[src/rtl/rgb_fpga_pkg.sv]
// -----------------------------------------------------------------------------
// rgb_fpga_pkg
// Shared definitions for the RGB LED matrix row scheduler.
//   COLS / PIX_W / COL_AW : line geometry (32 columns of 8-bit pixels)
//   pixel_t               : one pixel
//   line_t                : one full line, element [col]
//   sched_state_e         : row scheduler state encoding
//   is_last_col()         : true on the final column of a line
// -----------------------------------------------------------------------------
package rgb_fpga_pkg;

  localparam int COLS   = 32;
  localparam int PIX_W  = 8;
  localparam int COL_AW = 5;

  typedef logic [PIX_W-1:0] pixel_t;
  typedef pixel_t [COLS-1:0] line_t;

  typedef enum logic [2:0] {
    S_IDLE    = 3'd0,
    S_LOAD    = 3'd1,
    S_BLANK   = 3'd2,
    S_START   = 3'd3,
    S_WAIT_LO = 3'd4,
    S_WAIT_HI = 3'd5,
    S_NEXT    = 3'd6
  } sched_state_e;

  function automatic logic is_last_col(input logic [COL_AW-1:0] col);
    return (col == COL_AW'(COLS - 1));
  endfunction

endpackage

[src/rtl/rgb_fpga_row_scheduler.sv]
// -----------------------------------------------------------------------------
// rgb_fpga_row_scheduler
// Walks every row of one LED panel half: fetches the row's 32 pixels from the
// frame buffer, blanks the panel while the row address moves, kicks the PWM
// line engine and waits for it to finish (with a watchdog).
//
// Ports
//   clk, rst          : clock, synchronous active-high reset
//   enable            : low forces the sequencer back to IDLE
//   continuous        : 1 = free-running frames, 0 = one frame per frame_start
//   frame_start       : start strobe, only honoured in IDLE
//   fb_rd_en/fb_addr  : frame buffer read port, address {row, col}
//   fb_rd_data        : read data, one cycle after fb_rd_en
//   line_data         : captured pixels for the line engine, element [col]
//   line_en           : line engine enable (LOAD..NEXT)
//   line_start        : one-cycle start strobe
//   line_rdy          : engine handshake (drops on accept, rises when done)
//   row_addr          : panel row address
//   row_blank         : panel output blanked
//   frame_done        : pulse after the last row of a frame
//   timeout_err       : pulse when the engine fails to respond in time
//   busy              : sequencer is not IDLE
// All outputs come straight from flops.
// -----------------------------------------------------------------------------
module rgb_fpga_row_scheduler
  import rgb_fpga_pkg::*;
#(
  parameter int ROWS         = 16,
  parameter int ROW_AW       = 4,
  parameter int BLANK_CYC    = 4,
  parameter int LINE_TIMEOUT = 32768
) (
  input  logic                     clk,
  input  logic                     rst,
  input  logic                     enable,
  input  logic                     continuous,
  input  logic                     frame_start,
  output logic                     fb_rd_en,
  output logic [ROW_AW+COL_AW-1:0] fb_addr,
  input  logic [PIX_W-1:0]         fb_rd_data,
  output line_t                    line_data,
  output logic                     line_en,
  output logic                     line_start,
  input  logic                     line_rdy,
  output logic [ROW_AW-1:0]        row_addr,
  output logic                     row_blank,
  output logic                     frame_done,
  output logic                     timeout_err,
  output logic                     busy
);

  localparam int TO_W = $clog2(LINE_TIMEOUT) + 1;
  localparam int BL_W = $clog2(BLANK_CYC) + 1;

  localparam logic [TO_W-1:0]   TO_LAST  = TO_W'(LINE_TIMEOUT - 1);
  localparam logic [BL_W-1:0]   BL_LAST  = BL_W'(BLANK_CYC - 1);
  localparam logic [ROW_AW-1:0] ROW_LAST = ROW_AW'(ROWS - 1);

  sched_state_e        state_q,       state_d;
  logic [ROW_AW-1:0]   row_q,         row_d;
  logic [COL_AW-1:0]   col_q,         col_d;
  logic                cap_vld_q,     cap_vld_d;
  logic [COL_AW-1:0]   cap_col_q,     cap_col_d;
  line_t               line_data_q,   line_data_d;
  logic [ROW_AW-1:0]   row_addr_q,    row_addr_d;
  logic                fb_rd_en_q,    fb_rd_en_d;
  logic                line_en_q,     line_en_d;
  logic                line_start_q,  line_start_d;
  logic                row_blank_q,   row_blank_d;
  logic                frame_done_q,  frame_done_d;
  logic                timeout_err_q, timeout_err_d;
  logic                busy_q,        busy_d;
  logic [BL_W-1:0]     blank_cnt_q,   blank_cnt_d;
  logic [TO_W-1:0]     to_cnt_q,      to_cnt_d;

  // Next-state, fetch pipeline and output-register computation.
  always_comb begin
    state_d       = state_q;
    row_d         = row_q;
    col_d         = col_q;
    cap_vld_d     = 1'b0;
    cap_col_d     = col_q;
    line_data_d   = line_data_q;
    row_addr_d    = row_addr_q;
    fb_rd_en_d    = 1'b0;
    line_en_d     = line_en_q;
    line_start_d  = 1'b0;
    row_blank_d   = row_blank_q;
    frame_done_d  = 1'b0;
    timeout_err_d = 1'b0;
    blank_cnt_d   = blank_cnt_q;
    to_cnt_d      = to_cnt_q;

    if (!enable) begin
      // Same as reset, except the captured line is kept.
      state_d     = S_IDLE;
      row_d       = {ROW_AW{1'b0}};
      col_d       = {COL_AW{1'b0}};
      row_addr_d  = {ROW_AW{1'b0}};
      line_en_d   = 1'b0;
      row_blank_d = 1'b1;
      blank_cnt_d = {BL_W{1'b0}};
      to_cnt_d    = {TO_W{1'b0}};
    end else begin
      // Read data trails fb_rd_en by one cycle, so it belongs to the column
      // issued on the previous cycle (cap_col_q).
      cap_vld_d = fb_rd_en_q;
      cap_col_d = col_q;
      if ((state_q == S_LOAD) && cap_vld_q) begin
        line_data_d[cap_col_q] = fb_rd_data;
      end else begin
        line_data_d = line_data_q;
      end

      case (state_q)
        S_IDLE: begin
          if (frame_start || continuous) begin
            state_d    = S_LOAD;
            row_d      = {ROW_AW{1'b0}};
            col_d      = {COL_AW{1'b0}};
            fb_rd_en_d = 1'b1;
            line_en_d  = 1'b1;
          end else begin
            state_d = S_IDLE;
          end
        end

        S_LOAD: begin
          if (fb_rd_en_q && !is_last_col(col_q)) begin
            col_d      = col_q + COL_AW'(1'b1);
            fb_rd_en_d = 1'b1;
          end else begin
            col_d      = col_q;
            fb_rd_en_d = 1'b0;
          end
          // Leave once the final column's data has been written.
          if (cap_vld_q && is_last_col(cap_col_q)) begin
            state_d     = S_BLANK;
            row_addr_d  = row_q;
            row_blank_d = 1'b1;
            blank_cnt_d = {BL_W{1'b0}};
          end else begin
            state_d = S_LOAD;
          end
        end

        S_BLANK: begin
          if (blank_cnt_q == BL_LAST) begin
            state_d      = S_START;
            line_start_d = 1'b1;
            row_blank_d  = 1'b0;
            to_cnt_d     = {TO_W{1'b0}};
          end else begin
            blank_cnt_d = blank_cnt_q + BL_W'(1'b1);
          end
        end

        S_START: begin
          state_d  = S_WAIT_LO;
          to_cnt_d = {TO_W{1'b0}};
        end

        S_WAIT_LO, S_WAIT_HI: begin
          // The watchdog wins over a handshake arriving on the same cycle.
          if (to_cnt_q == TO_LAST) begin
            state_d       = S_IDLE;
            timeout_err_d = 1'b1;
            line_en_d     = 1'b0;
            row_blank_d   = 1'b1;
            row_d         = {ROW_AW{1'b0}};
            col_d         = {COL_AW{1'b0}};
            to_cnt_d      = {TO_W{1'b0}};
          end else begin
            to_cnt_d = to_cnt_q + TO_W'(1'b1);
            if ((state_q == S_WAIT_LO) && !line_rdy) begin
              state_d = S_WAIT_HI;
            end else if ((state_q == S_WAIT_HI) && line_rdy) begin
              state_d      = S_NEXT;
              row_blank_d  = 1'b1;
              frame_done_d = (row_q == ROW_LAST);
            end else begin
              state_d = state_q;
            end
          end
        end

        S_NEXT: begin
          col_d       = {COL_AW{1'b0}};
          row_blank_d = 1'b1;
          if (row_q != ROW_LAST) begin
            row_d      = row_q + ROW_AW'(1'b1);
            state_d    = S_LOAD;
            fb_rd_en_d = 1'b1;
          end else begin
            row_d = {ROW_AW{1'b0}};
            if (continuous) begin
              state_d    = S_LOAD;
              fb_rd_en_d = 1'b1;
            end else begin
              state_d   = S_IDLE;
              line_en_d = 1'b0;
            end
          end
        end

        default: begin
          state_d     = S_IDLE;
          row_d       = {ROW_AW{1'b0}};
          col_d       = {COL_AW{1'b0}};
          line_en_d   = 1'b0;
          row_blank_d = 1'b1;
        end
      endcase
    end

    busy_d = (state_d != S_IDLE);
  end

  // State and output registers with synchronous reset.
  always_ff @(posedge clk) begin
    if (rst) begin
      state_q       <= S_IDLE;
      row_q         <= {ROW_AW{1'b0}};
      col_q         <= {COL_AW{1'b0}};
      cap_vld_q     <= 1'b0;
      cap_col_q     <= {COL_AW{1'b0}};
      line_data_q   <= '0;
      row_addr_q    <= {ROW_AW{1'b0}};
      fb_rd_en_q    <= 1'b0;
      line_en_q     <= 1'b0;
      line_start_q  <= 1'b0;
      row_blank_q   <= 1'b1;
      frame_done_q  <= 1'b0;
      timeout_err_q <= 1'b0;
      busy_q        <= 1'b0;
      blank_cnt_q   <= {BL_W{1'b0}};
      to_cnt_q      <= {TO_W{1'b0}};
    end else begin
      state_q       <= state_d;
      row_q         <= row_d;
      col_q         <= col_d;
      cap_vld_q     <= cap_vld_d;
      cap_col_q     <= cap_col_d;
      line_data_q   <= line_data_d;
      row_addr_q    <= row_addr_d;
      fb_rd_en_q    <= fb_rd_en_d;
      line_en_q     <= line_en_d;
      line_start_q  <= line_start_d;
      row_blank_q   <= row_blank_d;
      frame_done_q  <= frame_done_d;
      timeout_err_q <= timeout_err_d;
      busy_q        <= busy_d;
      blank_cnt_q   <= blank_cnt_d;
      to_cnt_q      <= to_cnt_d;
    end
  end

  assign fb_rd_en    = fb_rd_en_q;
  assign fb_addr     = {row_q, col_q};
  assign line_data   = line_data_q;
  assign line_en     = line_en_q;
  assign line_start  = line_start_q;
  assign row_addr    = row_addr_q;
  assign row_blank   = row_blank_q;
  assign frame_done  = frame_done_q;
  assign timeout_err = timeout_err_q;
  assign busy        = busy_q;

endmodule

[config.mk]
export PLATFORM = asap7
export DESIGN_NAME = rgb_fpga_row_scheduler
export DESIGN_NICKNAME = d
export VERILOG_FILES = /design/src/rtl/rgb_fpga_pkg.sv /design/src/rtl/rgb_fpga_row_scheduler.sv
export SDC_FILE = /design/constraint.sdc
export NUM_CORES = 1
export LEC_CHECK = 0
export CORE_MARGIN = 1
export CORE_UTILIZATION = 44
export CORNER = BC
export DETAILED_ROUTE_END_ITERATION = 10
export DONT_BUFFER_PORTS = 1
export PLACE_DENSITY_LB_ADDON = 0.2
export SLEW_MARGIN = 10
export SYNTH_ARGS = -nofsm -noshare
export SYNTH_HDL_FRONTEND = slang
export SYNTH_SLANG_ARGS = --single-unit
[constraint.sdc]
# times in ps, capacitances in fF
create_clock -name clk -period 410 [get_ports clk]
set_clock_uncertainty 15 [all_clocks]
set_input_delay 61.5 -clock clk [delete_from_list [all_inputs] [get_ports clk]]
set_output_delay 61.5 -clock clk [all_outputs]
set_load 0.5 [all_outputs]
Yosys cells after proc, flatten, opt, wreduce, memory -nomap -nowiden
Index checks and enable logic that the tools add are counted.
- $add $sub $neg: 4
- $lt $le $gt $ge: 2
- eq/ne operators: 22
- multiplexer cells: 45
- bitwise operators: 7
- reduce and logical (&&, ||, !) cells: 29
- operator list (operator ; count):
    bitwise mux 256 bit ; 1
    one-hot mux 16 bit (3 select lines) ; 1
    demux 8 bit (select 5 bit) ; 1
    2-to-1 mux 16 bit ; 2
    2-to-1 mux 3 bit ; 7
    one-hot mux 5 bit (4 select lines) ; 1
    2-to-1 mux 1 bit ; 18
    one-hot mux 3 bit (6 select lines) ; 1
    adder 16 x 1 -> 16 bit (second input constant) ; 1
    == test 16 x 15 -> 1 bit (second input constant) ; 1
    one-hot mux 4 bit (4 select lines) ; 1
    2-to-1 mux 5 bit ; 3
    2-to-1 mux 4 bit ; 3
    != test 2 bit (second input constant) ; 6
    == test 5 bit (second input constant) ; 2
    AND reduction 5 bit ; 2
    == test 3 x 2 -> 1 bit (second input constant) ; 3
    == test 3 bit (second input constant) ; 3
    OR reduction 3 bit ; 3
    2-to-1 mux 8 bit ; 1
    one-hot mux 1 bit (4 select lines) ; 2
    OR reduction 2 bit ; 4
    NOT 1 bit ; 7
    logical AND 1 bit ; 6
    22 further kinds ; 29
- register bits after elaboration: 304
- output and inout port bits: 276
- word-level logic and storage cells: 156

Longest topological paths before layout
Gate-level depths: netlist (run 1).
- word-level depth: 8
- mapped depth: 9
- depth with buffers taken out: 5

Worst setup path after synthesis (run 1)
No wires, ideal clock.
- path type: in2reg
- start point: input port enable
- end point: register line_data_q, in the netlist line_data[213]
- data arrival time: 237.2 ps
- setup slack: 142.6 ps
- cell stages on the path: 9
- cells stage by stage: BUFx3 -> INVx1 -> OR5x2 -> BUFx6f -> OR4x1 -> BUFx6f -> BUFx12f -> NAND2x1 -> OA211x2
- longest elaborated chain between the ends: 1
- ends and longest elaborated chain (element ; RTL line ; source):
    start: declaration ; rgb_fpga_row_scheduler.sv:35 ; input logic enable,
    AND reduction 2 bit (no source line) ; n/a ;
    end signal: assignment ; rgb_fpga_row_scheduler.sv:244 ; line_data_q <= line_data_d;
    end: declaration ; rgb_fpga_row_scheduler.sv:64 ; line_t line_data_q, line_data_d;
Every way passes these cells.
A chain may end at the register's enable or synchronous reset.

Final worst setup path (run 1)
- start point: register state_q[2]
- end point: register line_data_q, in the netlist line_data[219]
- longest elaborated chain between the ends: 3
- ends and longest elaborated chain (element ; RTL line ; source):
    start: declaration ; rgb_fpga_row_scheduler.sv:59 ; sched_state_e state_q, state_d;
    start signal: assignment ; rgb_fpga_row_scheduler.sv:239 ; state_q <= state_d;
    == test 3 x 1 -> 1 bit ; rgb_fpga_row_scheduler.sv:109 ; if ((state_q == S_LOAD) && cap_vld_q) begin
    logical AND 1 bit ; rgb_fpga_row_scheduler.sv:109 ;
    AND reduction 2 bit (no source line) ; n/a ;
Every way passes these cells.

==> qor.yml, run 1 <==
outcome:
  outcome: "completed"
sta:
  tightest_slew_ps: 181
  grt_setup_unrepaired: "false"
  final.period_utilization_pct: 68.9
  finalCriticalPeriod_ps: 282
  fin_ws_ps: 128
  fin_tns_setup_ps: 0
  fmax_ghz: 3.54
  slew_violations: 0
  setup_violations: 0
  relSlewSlack_pct: 43.5
  hold_violations: 0
clocking:
  cts-htree-levels: 2
  cts_inserted_buffers: 37
  cts_resized: 0
  cts_setup_buffers: 0
  cts_tree: "done"
  clk_pin_slew_ps: 11
  cts_buffer_depth: 3
  clk_latency_ps: 72
  cts.sinks: 304
  holdBufCountCts: 21
  cts_root_buffer: "BUFx4"
die:
  die_x_um: 22.7
  dieArea_um2: 514
  io_pins: 290
  core_um2: 423
  start_util_pct: 44.4
  rows: 76
  fp.dieH_um: 22.7
drt:
  dr.pass1.iters: 4
  ant_nets: 0
  post_drt_wl_per_cell_um: 2.80
  vias_per_cell: 7.85
  drcViolationCount: 0
  drt-initial-drc-count: 368
  via_count: 12300
  wl_um: 4390
setup_path:
  cp.required_ps: 458
  path_max_fanout: 16
  worstPathArrival_ps: 331
  path_delay_family: "simple AND/OR/NAND/NOR gates"
  critPathSlowestCell: "OR4x1"
  worstSetupStartpointType: "register"
  worstSetupEndpointType: "register"
  slowest_delay_ps: 70
  cp_cell_sequence: "NAND2x2, OR5x2, OR4x1, NAND2x1, OA211x2"
  cp.buffers_inverters: 0
  path_class: "register to register"
global_route:
  first_global_vias: 10800
  track_usage_pct: 9.91
  grt-ovfl-total: 0
  grt_pass1_wl_um: 6360
  grt_max_degree: 144
yosys:
  syn_area_per_cell_um2: 0.128
  synthDistinctLibCells: 30
  syn_inst: 1468
  synth_ff_type: "DFFHQNx1"
  mappedNetlistArea_um2: 188
  synth.area.top_cells: "DFFHQNx1 47%, OA211x2 17%, NAND2x1 13%"
  synth_top_area_share_pct: 47.1
  ys_seq_area_share_pct: 47.1
  async_flop_share_pct: 0
  ys_ff_latch: 304
  synth_top_area_cell: "DFFHQNx1"
  syn-num-nets: 1482
  ys_warn_count: 1
placed_design:
  pre_cts_ws_ps: 126
  hpwl_um: 2700
  io_buffers: 0
  placed_area_um2: 180
  gp_congestion: 0.547
cells_and_area:
  n_fill_cell: 2096
  final_layout_size_suffix_gt1_share_pct: 28.6
  fin_area_um2: 190
  fin_nets: 1410
  layout_common_cells: "304 x DFFHQNx1, 297 x INVx1, 270 x NAND2x1"
  syn2layout_area_growth_pct: 1.03
  final_common_cell: "DFFHQNx1"
  antenna-diode-count: 0
hold_path:
  hold_path.class: "input pin to register"
power:
  p_leak_nw: 116
  cellPowerDensity_nw_per_um2: 10800
  ir_worst_vdd_mv: 3.46
flow_run:
  drv_cap: 0
==> stage by stage <==
step                      total power [mW]  hold slack, ps  util (%)  std cells
final                                 2.05            6.27      44.9       1566
after global routing                  2.10          0.0486      44.9       1566
after CTS                             2.06            1.58      44.9       1566
after detailed placement              1.19            24.0      42.6       1488
after global placement                1.19            23.6      42.6       1488
after floorplan                       1.20            22.2         -       1468
==> registers in the layout, summed over array words and instances, names as in the netlist, 3 cells and up <==
| register | cells |
|---|---|
| line_data | 256 |
| to_cnt_q | 16 |
| cap_col_d | 5 |
| cap_col_q | 5 |
| row_addr | 4 |
| row_q | 4 |
| blank_cnt_q | 3 |
| state_q | 3 |
==> final cells by class <==
class,instances,area [um^2],share of cell area [%]
inverters,298,13.1,6.88
well taps,152,4.43,2.33
clock buffers,54,7.89,4.15
multi-input cells,732,73.9,38.9
flip-flops and latches,304,88.6,46.7
repair buffers,23,1.76,0.929
clock inverters,3,0.248,0.130
==> power breakdown <==
part / total (mW) / internal, mW / switching [mW] / leakage, nW
logic: 0.0531 / 0.0119 / 0.0411 / 59.1
registers: 1.12 / 1.12 / 0.00142 / 50.1
clock network: 0.876 / 0.477 / 0.399 / 6.76
total: 2.05 / 1.61 / 0.442 / 116
==> synth_stat cells (all sizes together) (6+ instances only) <==
cell type and n:
NAND2 271, OR3 43, OR5 6, INV 298
OR2 12, OAI21 8, BUF 134, NOR2 14
DFFHQN 304, OR4 15, OA211 267, AND2 13
OA21 26, AO21 9, AND3 26
==> per-layer routing <==
layer  vias to the layer above  wire length, um  global-route usage (%)
M6                           0                0                       0
M4                         192              501                    4.93
M2                        6727             1760                    22.9
M3                         784             1980                    18.7
M7                           -                0                       0
M5                           0              145                    2.17
M1                        4586                -                       -
==> path summary, 6_finish.rpt <==
path,to,depth (start not counted),slack (ps),start
min,state_q[1]$_SDFF_PP0_,3,6,line_rdy
max,line_data[219]$_SDFFE_PP0P_,5,128,state_q[2]$_SDFF_PP0_
max reg2reg,line_data[219]$_SDFFE_PP0P_,5,128,state_q[2]$_SDFF_PP0_
min reg2reg,to_cnt_q[5]$_SDFFE_PP0P_,1,24,to_cnt_q[5]$_SDFFE_PP0P_
==> logic make-up (layout without fill, tap and decap cells) <==
family	after synthesis	after routing	share of synthesized area (%)
buffers and inverters	432	378	13.5
flip-flops	304	304	47.1
AO/OA/AOI/OAI	324	324	20.0
AND/OR/NAND/NOR	408	408	19.4
==> tightest hold or removal path, cell delays in order <==
cell and delay (ps):
BUFx2 12, AND3x1 14, OA21x2 17
Note: power is estimated with default switching activity, not from simulation.
==> run 2: changes to the inputs <==
- clock period: 410 -> 270 ps (I/O delays scaled with it)
==> run 2 against run 1 <==
  * Setup slack got worse by 100 ps
  * Final area rose by 2.3%
  * Sequential cell count did not move
  * Via count rose by 2.1%
  * Clock power rose by 50%
  * Fmax rose by 16%
  * Die area did not move
  * Utilization rose by 1.0 points
  * Wire length fell by 0.14%
  * Worst hold slack improved by 1.4 ps
  * Combinational power rose by 64%
  * Sequential power rose by 52%
  * Largest cell class unchanged
==> qor.yml, run 2 (same netlist as run 1, synthesis figures left out) <==
drt:
  vias_per_cell: 7.77  # -0.97%
  via_count: 12600  # +2.1%
  wl_um: 4380  # -0.14%
  dr.pass1.iters: 5  # +1
  drt-initial-drc-count: 347  # -5.7%
  drcViolationCount: 0  # unchanged
  post_drt_wl_per_cell_um: 2.71  # -3.2%
  ant_nets: 0  # unchanged
setup_path:
  slowest_delay_ps: 53  # -17 ps
  path_max_fanout: 16  # unchanged
  cp.buffers_inverters: 2  # +2
  worstSetupStartpointType: "register"
  worstPathArrival_ps: 291  # -40 ps
  path_delay_family: "simple AND/OR/NAND/NOR gates"
  critPathSlowestCell: "OR5x2"
  path_class: "register to register"
  cp_cell_sequence: "NAND2x2, OR5x2, BUFx6f, OR3x1, BUFx3, NAND2x1, OA211x2"
  cp.required_ps: 317  # -141 ps
  worstSetupEndpointType: "register"
cells_and_area:
  final_cells: 1615  # +3.1%
  final_common_cell: "DFFHQNx1"
  fin_nets: 1461  # +3.6%
  n_fill_cell: 2151  # +2.6%
  largest_reg_flops: 256  # unchanged
  syn2layout_area_growth_pct: 3.37
  final_layout_size_suffix_gt1_share_pct: 31.0  # +2.4 points
  antenna-diode-count: 0  # unchanged
  layout_common_cells: "304 x DFFHQNx1, 297 x INVx1, 270 x NAND2x1"
die:
  die_x_um: 22.7  # unchanged
  io_pins: 290  # unchanged
  dieArea_um2: 514  # unchanged
  start_util_pct: 44.4  # unchanged
  fp.dieH_um: 22.7  # unchanged
  rows: 76  # unchanged
  core_um2: 423  # unchanged
clocking:
  cts_tree: "done"
  cts_setup_buffers: 0  # unchanged
  cts_inserted_buffers: 37  # unchanged
  cts_buffer_depth: 3  # unchanged
  clk_pin_slew_ps: 12  # about the same
  cts.sinks: 304  # unchanged
  clk_latency_ps: 73  # about the same
  cts_root_buffer: "BUFx4"
  cts-htree-levels: 2  # unchanged
sta:
  hold_violations: 0  # unchanged
  slew_violations: 0  # unchanged
  finalCriticalPeriod_ps: 244  # -38.9 ps
  whs_ps: 7.70  # +1.43 ps
  tightest_slew_ps: 184  # +2.71 ps
  final.period_utilization_pct: 90.2  # +21 points
  grt_setup_unrepaired: "false"
  relSlewSlack_pct: 42.6  # -0.85 points
  setup_violations: 0  # unchanged
  fin_tns_setup_ps: 0  # unchanged
  fmax_ghz: 4.11  # +16%
power:
  power.switching_uw: 659  # +49%
  ir_worst_vdd_mv: 4.76  # +38%
  p_leak_nw: 123  # +6.3%
  p_sw_share_pct: 21.3  # -0.26 points
  pwr-share-clk_pct: 42.2  # -0.5 points
  p_int_mw: 2.44  # +52%
  p_seq_share_pct: 55.0  # +0.3 points
  cellPowerDensity_nw_per_um2: 15900  # +48%
  comb_power_share_pct: 2.8  # +0.2 points
global_route:
  grt-ovfl-total: 0  # unchanged
  grt_pass1_wl_um: 6490  # +2.0%
  grt_max_degree: 122  # -15%
  first_global_vias: 11100  # +2.7%
  gr-max-usage-layer: "M2"
  gr-usage-m4_pct: 4.33  # -0.60 points
  track_usage_pct: 10.0  # +0.096 points
  grtUsagem3_pct: 18.6  # -0.076 points
  global_route.usage.m2_pct: 23.8  # +0.92 points
placed_design:
  hpwl_um: 2760  # +2.4%
  place_inst: 1531  # +2.9%
  gp_congestion: 0.549  # +0.24%
  io_buffers: 0  # unchanged
outcome:
  outcome: "completed"
hold_path:
  hold_path.class: "input pin to register"
flow_run:
  drv_cap: 0  # unchanged
-- run 2: cell count changes in the layout (fill, tap and decap cells not counted) --
| cell | change |
|---|---|
| BUFx6f | +4 |
| BUFx4f | -1 |
| BUFx8 | +2 |
| BUFx2 | +7 |
| BUFx12 | -1 |
| INVx5 | -1 |
| BUFx3 | +39 |
-- run 2: power by group through the flow --
stage / Sequential, mW / Clock (mW) / Combinational, mW
after floorplan: 1.76 / 0 / 0.0691
after global placement: 1.76 / 0 / 0.0485
after detailed placement: 1.76 / 0 / 0.0485
after CTS: 1.70 / 1.32 / 0.0881
after global routing: 1.70 / 1.38 / 0.0920
final: 1.70 / 1.31 / 0.0871
-- run 2: area by class of cell --
type	count	area (um^2)	share of cell area, %
Clock buffer	53	7.81	4.02
Inverter	298	13.1	6.72
Sequential cell	304	88.6	45.6
Timing Repair Buffer	74	6.34	3.26
Tap cell	152	4.43	2.28
Clock inverter	2	0.146	0.0750
Multi-Input combinational cell	732	73.9	38.0
-- run 2: repair_timing --
action / 4_1_cts / 5_1_grt
resized for setup: 0 / 0
hold endpoints to repair: 278 / 0
hold buffers: 29 / 0
-- run 2: path summary, 6_finish.rpt --
path                                 start                     endpoint  slack, ps  depth (start not counted)
hold reg to reg   to_cnt_q[5]$_SDFFE_PP0P_     to_cnt_q[5]$_SDFFE_PP0P_         24                          1
setup / recovery     state_q[1]$_SDFF_PP0_   line_data[16]$_SDFFE_PP0P_         26                          7
setup reg to reg     state_q[1]$_SDFF_PP0_   line_data[16]$_SDFFE_PP0P_         26                          7
hold / removal                      enable  line_data[253]$_SDFFE_PP0P_          8                          3
-- run 2: tightest hold or removal path, delay by kind of cell --
| family | cells | cell delay, ps |
|---|---|---|
| buf+inv | 1 | 5 |
| compound gates | 1 | 30 |
| simple gates | 1 | 26 |
-- run 2: layer usage --
layer	wire length (um)	share of wire [%]
M2	1780	41
M3	1990	45
M4	448	10
M5	163	3.7
M6	0	0
M7	0	0
-- run 2: metrics by stage --
step | total power [mW] | area [um^2] | worst slack (ps) | util (%)
6_report | 3.10 | 194 | 26.5 | 45.9
5_1_grt | 3.18 | 194 | 20.4 | 45.9
4_1_cts | 3.11 | 194 | 27.8 | 45.9
3_5_place_dp | 1.80 | 184 | 25.5 | 43.5
3_3_place_gp | 1.80 | 184 | 28.4 | 43.5
2_1_floorplan | 1.83 | 188 | 23.6 | -
==> run 3: changes to the inputs <==
- CORE_ASPECT_RATIO: default -> 1.2
==> run 3 against run 2 <==
  * Critical path depth increased by 2
  * Combinational power decreased by 2%
  * Wire length decreased by 2.4%
  * Via count decreased by 2.2%
  * Critical path type unchanged
  * Largest cell class unchanged
==> qor.yml, run 3 (same netlist as run 1, synthesis figures left out) <==
die:
  core_um2: 421  # -0.51%
  io_pins: 290  # unchanged
  fp.dieH_um: 24.6  # +8.7%
  start_util_pct: 44.6  # +0.23 points
  rows: 83  # +9.2%
  die_x_um: 20.9  # -7.9%
  dieArea_um2: 514  # about the same
flow_run:
  drv_cap: 0  # unchanged
cells_and_area:
  syn2layout_area_growth_pct: 2.35
  fin_area_um2: 192  # -0.99%
  final_layout_size_suffix_gt1_share_pct: 29.3  # -1.7 points
  layout_common_cells: "304 x DFFHQNx1, 297 x INVx1, 270 x NAND2x1"
  final_common_cell: "DFFHQNx1"
  register_area_um2: 88.6  # unchanged
  final_cells: 1594  # -1.3%
  fin_nets: 1433  # -1.9%
  largest_reg_flops: 256  # unchanged
  multi_input_area_um2: 73.9  # unchanged
  antenna-diode-count: 0  # unchanged
  n_fill_cell: 2110  # -1.9%
sta:
  relSlewSlack_pct: 19.9  # -23 points
  slew_violations: 0  # unchanged
  grt_setup_unrepaired: "false"
  hold_violations: 0  # unchanged
  fmax_ghz: 4.09  # -0.41%
  setup_violations: 0  # unchanged
  fin_tns_setup_ps: 0  # unchanged
  tightest_slew_ps: 256  # +72.7 ps
  finalCriticalPeriod_ps: 245  # +0.999 ps
  final.period_utilization_pct: 90.6  # +0.37 points
drt:
  post_drt_wl_per_cell_um: 2.68  # -1.1%
  wl_um: 4280  # -2.4%
  drt-initial-drc-count: 301  # -13%
  vias_per_cell: 7.70  # -0.92%
  dr.pass1.iters: 6  # +1
  drcViolationCount: 0  # unchanged
  ant_nets: 0  # unchanged
  via_count: 12300  # -2.2%
placed_design:
  place_inst: 1542  # +0.72%
  placed_area_um2: 184  # about the same
  io_buffers: 0  # unchanged
  gp_congestion: 0.539  # -1.7%
  hpwl_um: 2680  # -3.1%
global_route:
  first_global_vias: 10900  # -1.8%
  grt_pass1_wl_um: 6270  # -3.3%
  grt_max_degree: 112  # -8.2%
  track_usage_pct: 9.53  # -0.48 points
  grt-ovfl-total: 0  # unchanged
power:
  p_leak_nw: 122  # -1.2%
  cellPowerDensity_nw_per_um2: 15600  # -2.2%
  ir_worst_vdd_mv: 6.79  # +43%
setup_path:
  worstSetupStartpointType: "register"
  worstSetupEndpointType: "register"
  r2r_slack_ps: 25  # about the same
  path_class: "register to register"
  cp.required_ps: 310  # -7 ps
  critPathLaunch: "state_q[1]$_SDFF_PP0_"
  rr_startpoint: "state_q[1]$_SDFF_PP0_"
  path_max_fanout: 11  # -5
  worstPathArrival_ps: 284  # -6 ps
hold_path:
  hold_path.class: "input pin to register"
  min_from: "enable"
clocking:
  clk_pin_slew_ps: 16  # +4 ps
  cts_root_buffer: "BUFx8"
  cts_tree: "done"
  cts_setup_buffers: 0  # unchanged
  cts_buffer_depth: 3  # unchanged
  clk_latency_ps: 66  # -7 ps
  cts_inserted_buffers: 16  # -57%
  holdBufCountCts: 25  # -14%
  cts-htree-levels: 1  # -1
  cts.sinks: 304  # unchanged
  cts_resized: 0  # unchanged
outcome:
  outcome: "completed"
[run 3: cell count changes in the layout (fill, tap and decap cells not counted)]
cell / previous run / this run
BUFx4: 5 / 0
BUFx2: 38 / 30
BUFx8: 34 / 3
INVx5: 0 / 1
BUFx3: 40 / 39
BUFx12: 1 / 3
INVx3: 3 / 1
BUFx4f: 4 / 1
BUFx16f: 0 / 14
BUFx6f: 5 / 3
[run 3: area by class of cell]
class                      instances  area share, %
clock inverter                     1         0.0530
clock buffer                      26           3.22
sequential                       304           46.1
multi-input combinational        732           38.4
tap                              166           2.52
timing repair buffer              67           2.95
inverter                         298           6.79
[run 3: path summary, 6_finish.rpt]
| kind | cells after the start | endpoint |
|---|---|---|
| setup reg to reg | 9 | fb_rd_en$_SDFF_PP0_ |
| setup / recovery | 9 | fb_rd_en$_SDFF_PP0_ |
| hold / removal | 4 | to_cnt_q[13]$_SDFFE_PP0P_ |
| hold reg to reg | 1 | cap_col_q[4]$_SDFF_PP0_ |
[run 3: layer usage]
layer  wire (um)  GRT usage [%]  up-vias
M1             -              -     4623
M2          1780           23.3     6780
M3          1940           18.0      722
M4           440           3.63      148
M5           121           1.87        0
M6             0              0        0
M7             0              0        -
[run 3: worst max-delay path: stages, from the launching register on]
cell      delay [ps]
DFFHQNx1          45
BUFx3             23
INVx1             21
AND3x1            43
OA21x2            26
BUFx2             15
NOR2x1             6
BUFx2             15
AOI21x1            8
BUFx2             14
[run 3: stage by stage]
step | setup WS [ps] | power, mW | utilization, % | hold WS, ps
after floorplan | 23.6 | 1.83 | - | 22.2
final | 25.5 | 3.00 | 45.7 | 0.692
after global placement | 32.6 | 1.80 | 43.8 | 22.9
after CTS | 28.6 | 3.02 | 45.7 | 0.832
after global routing | 18.2 | 3.06 | 45.7 | 0.258
after detailed placement | 29.3 | 1.80 | 43.8 | 23.0
[run 3: power by group]
part	total, mW	internal (mW)	switching, mW	leakage, nW
combinational	0.0857	0.0202	0.0655	65.6
clock	1.22	0.634	0.585	6.09
sequential	1.70	1.70	0.00101	50.1
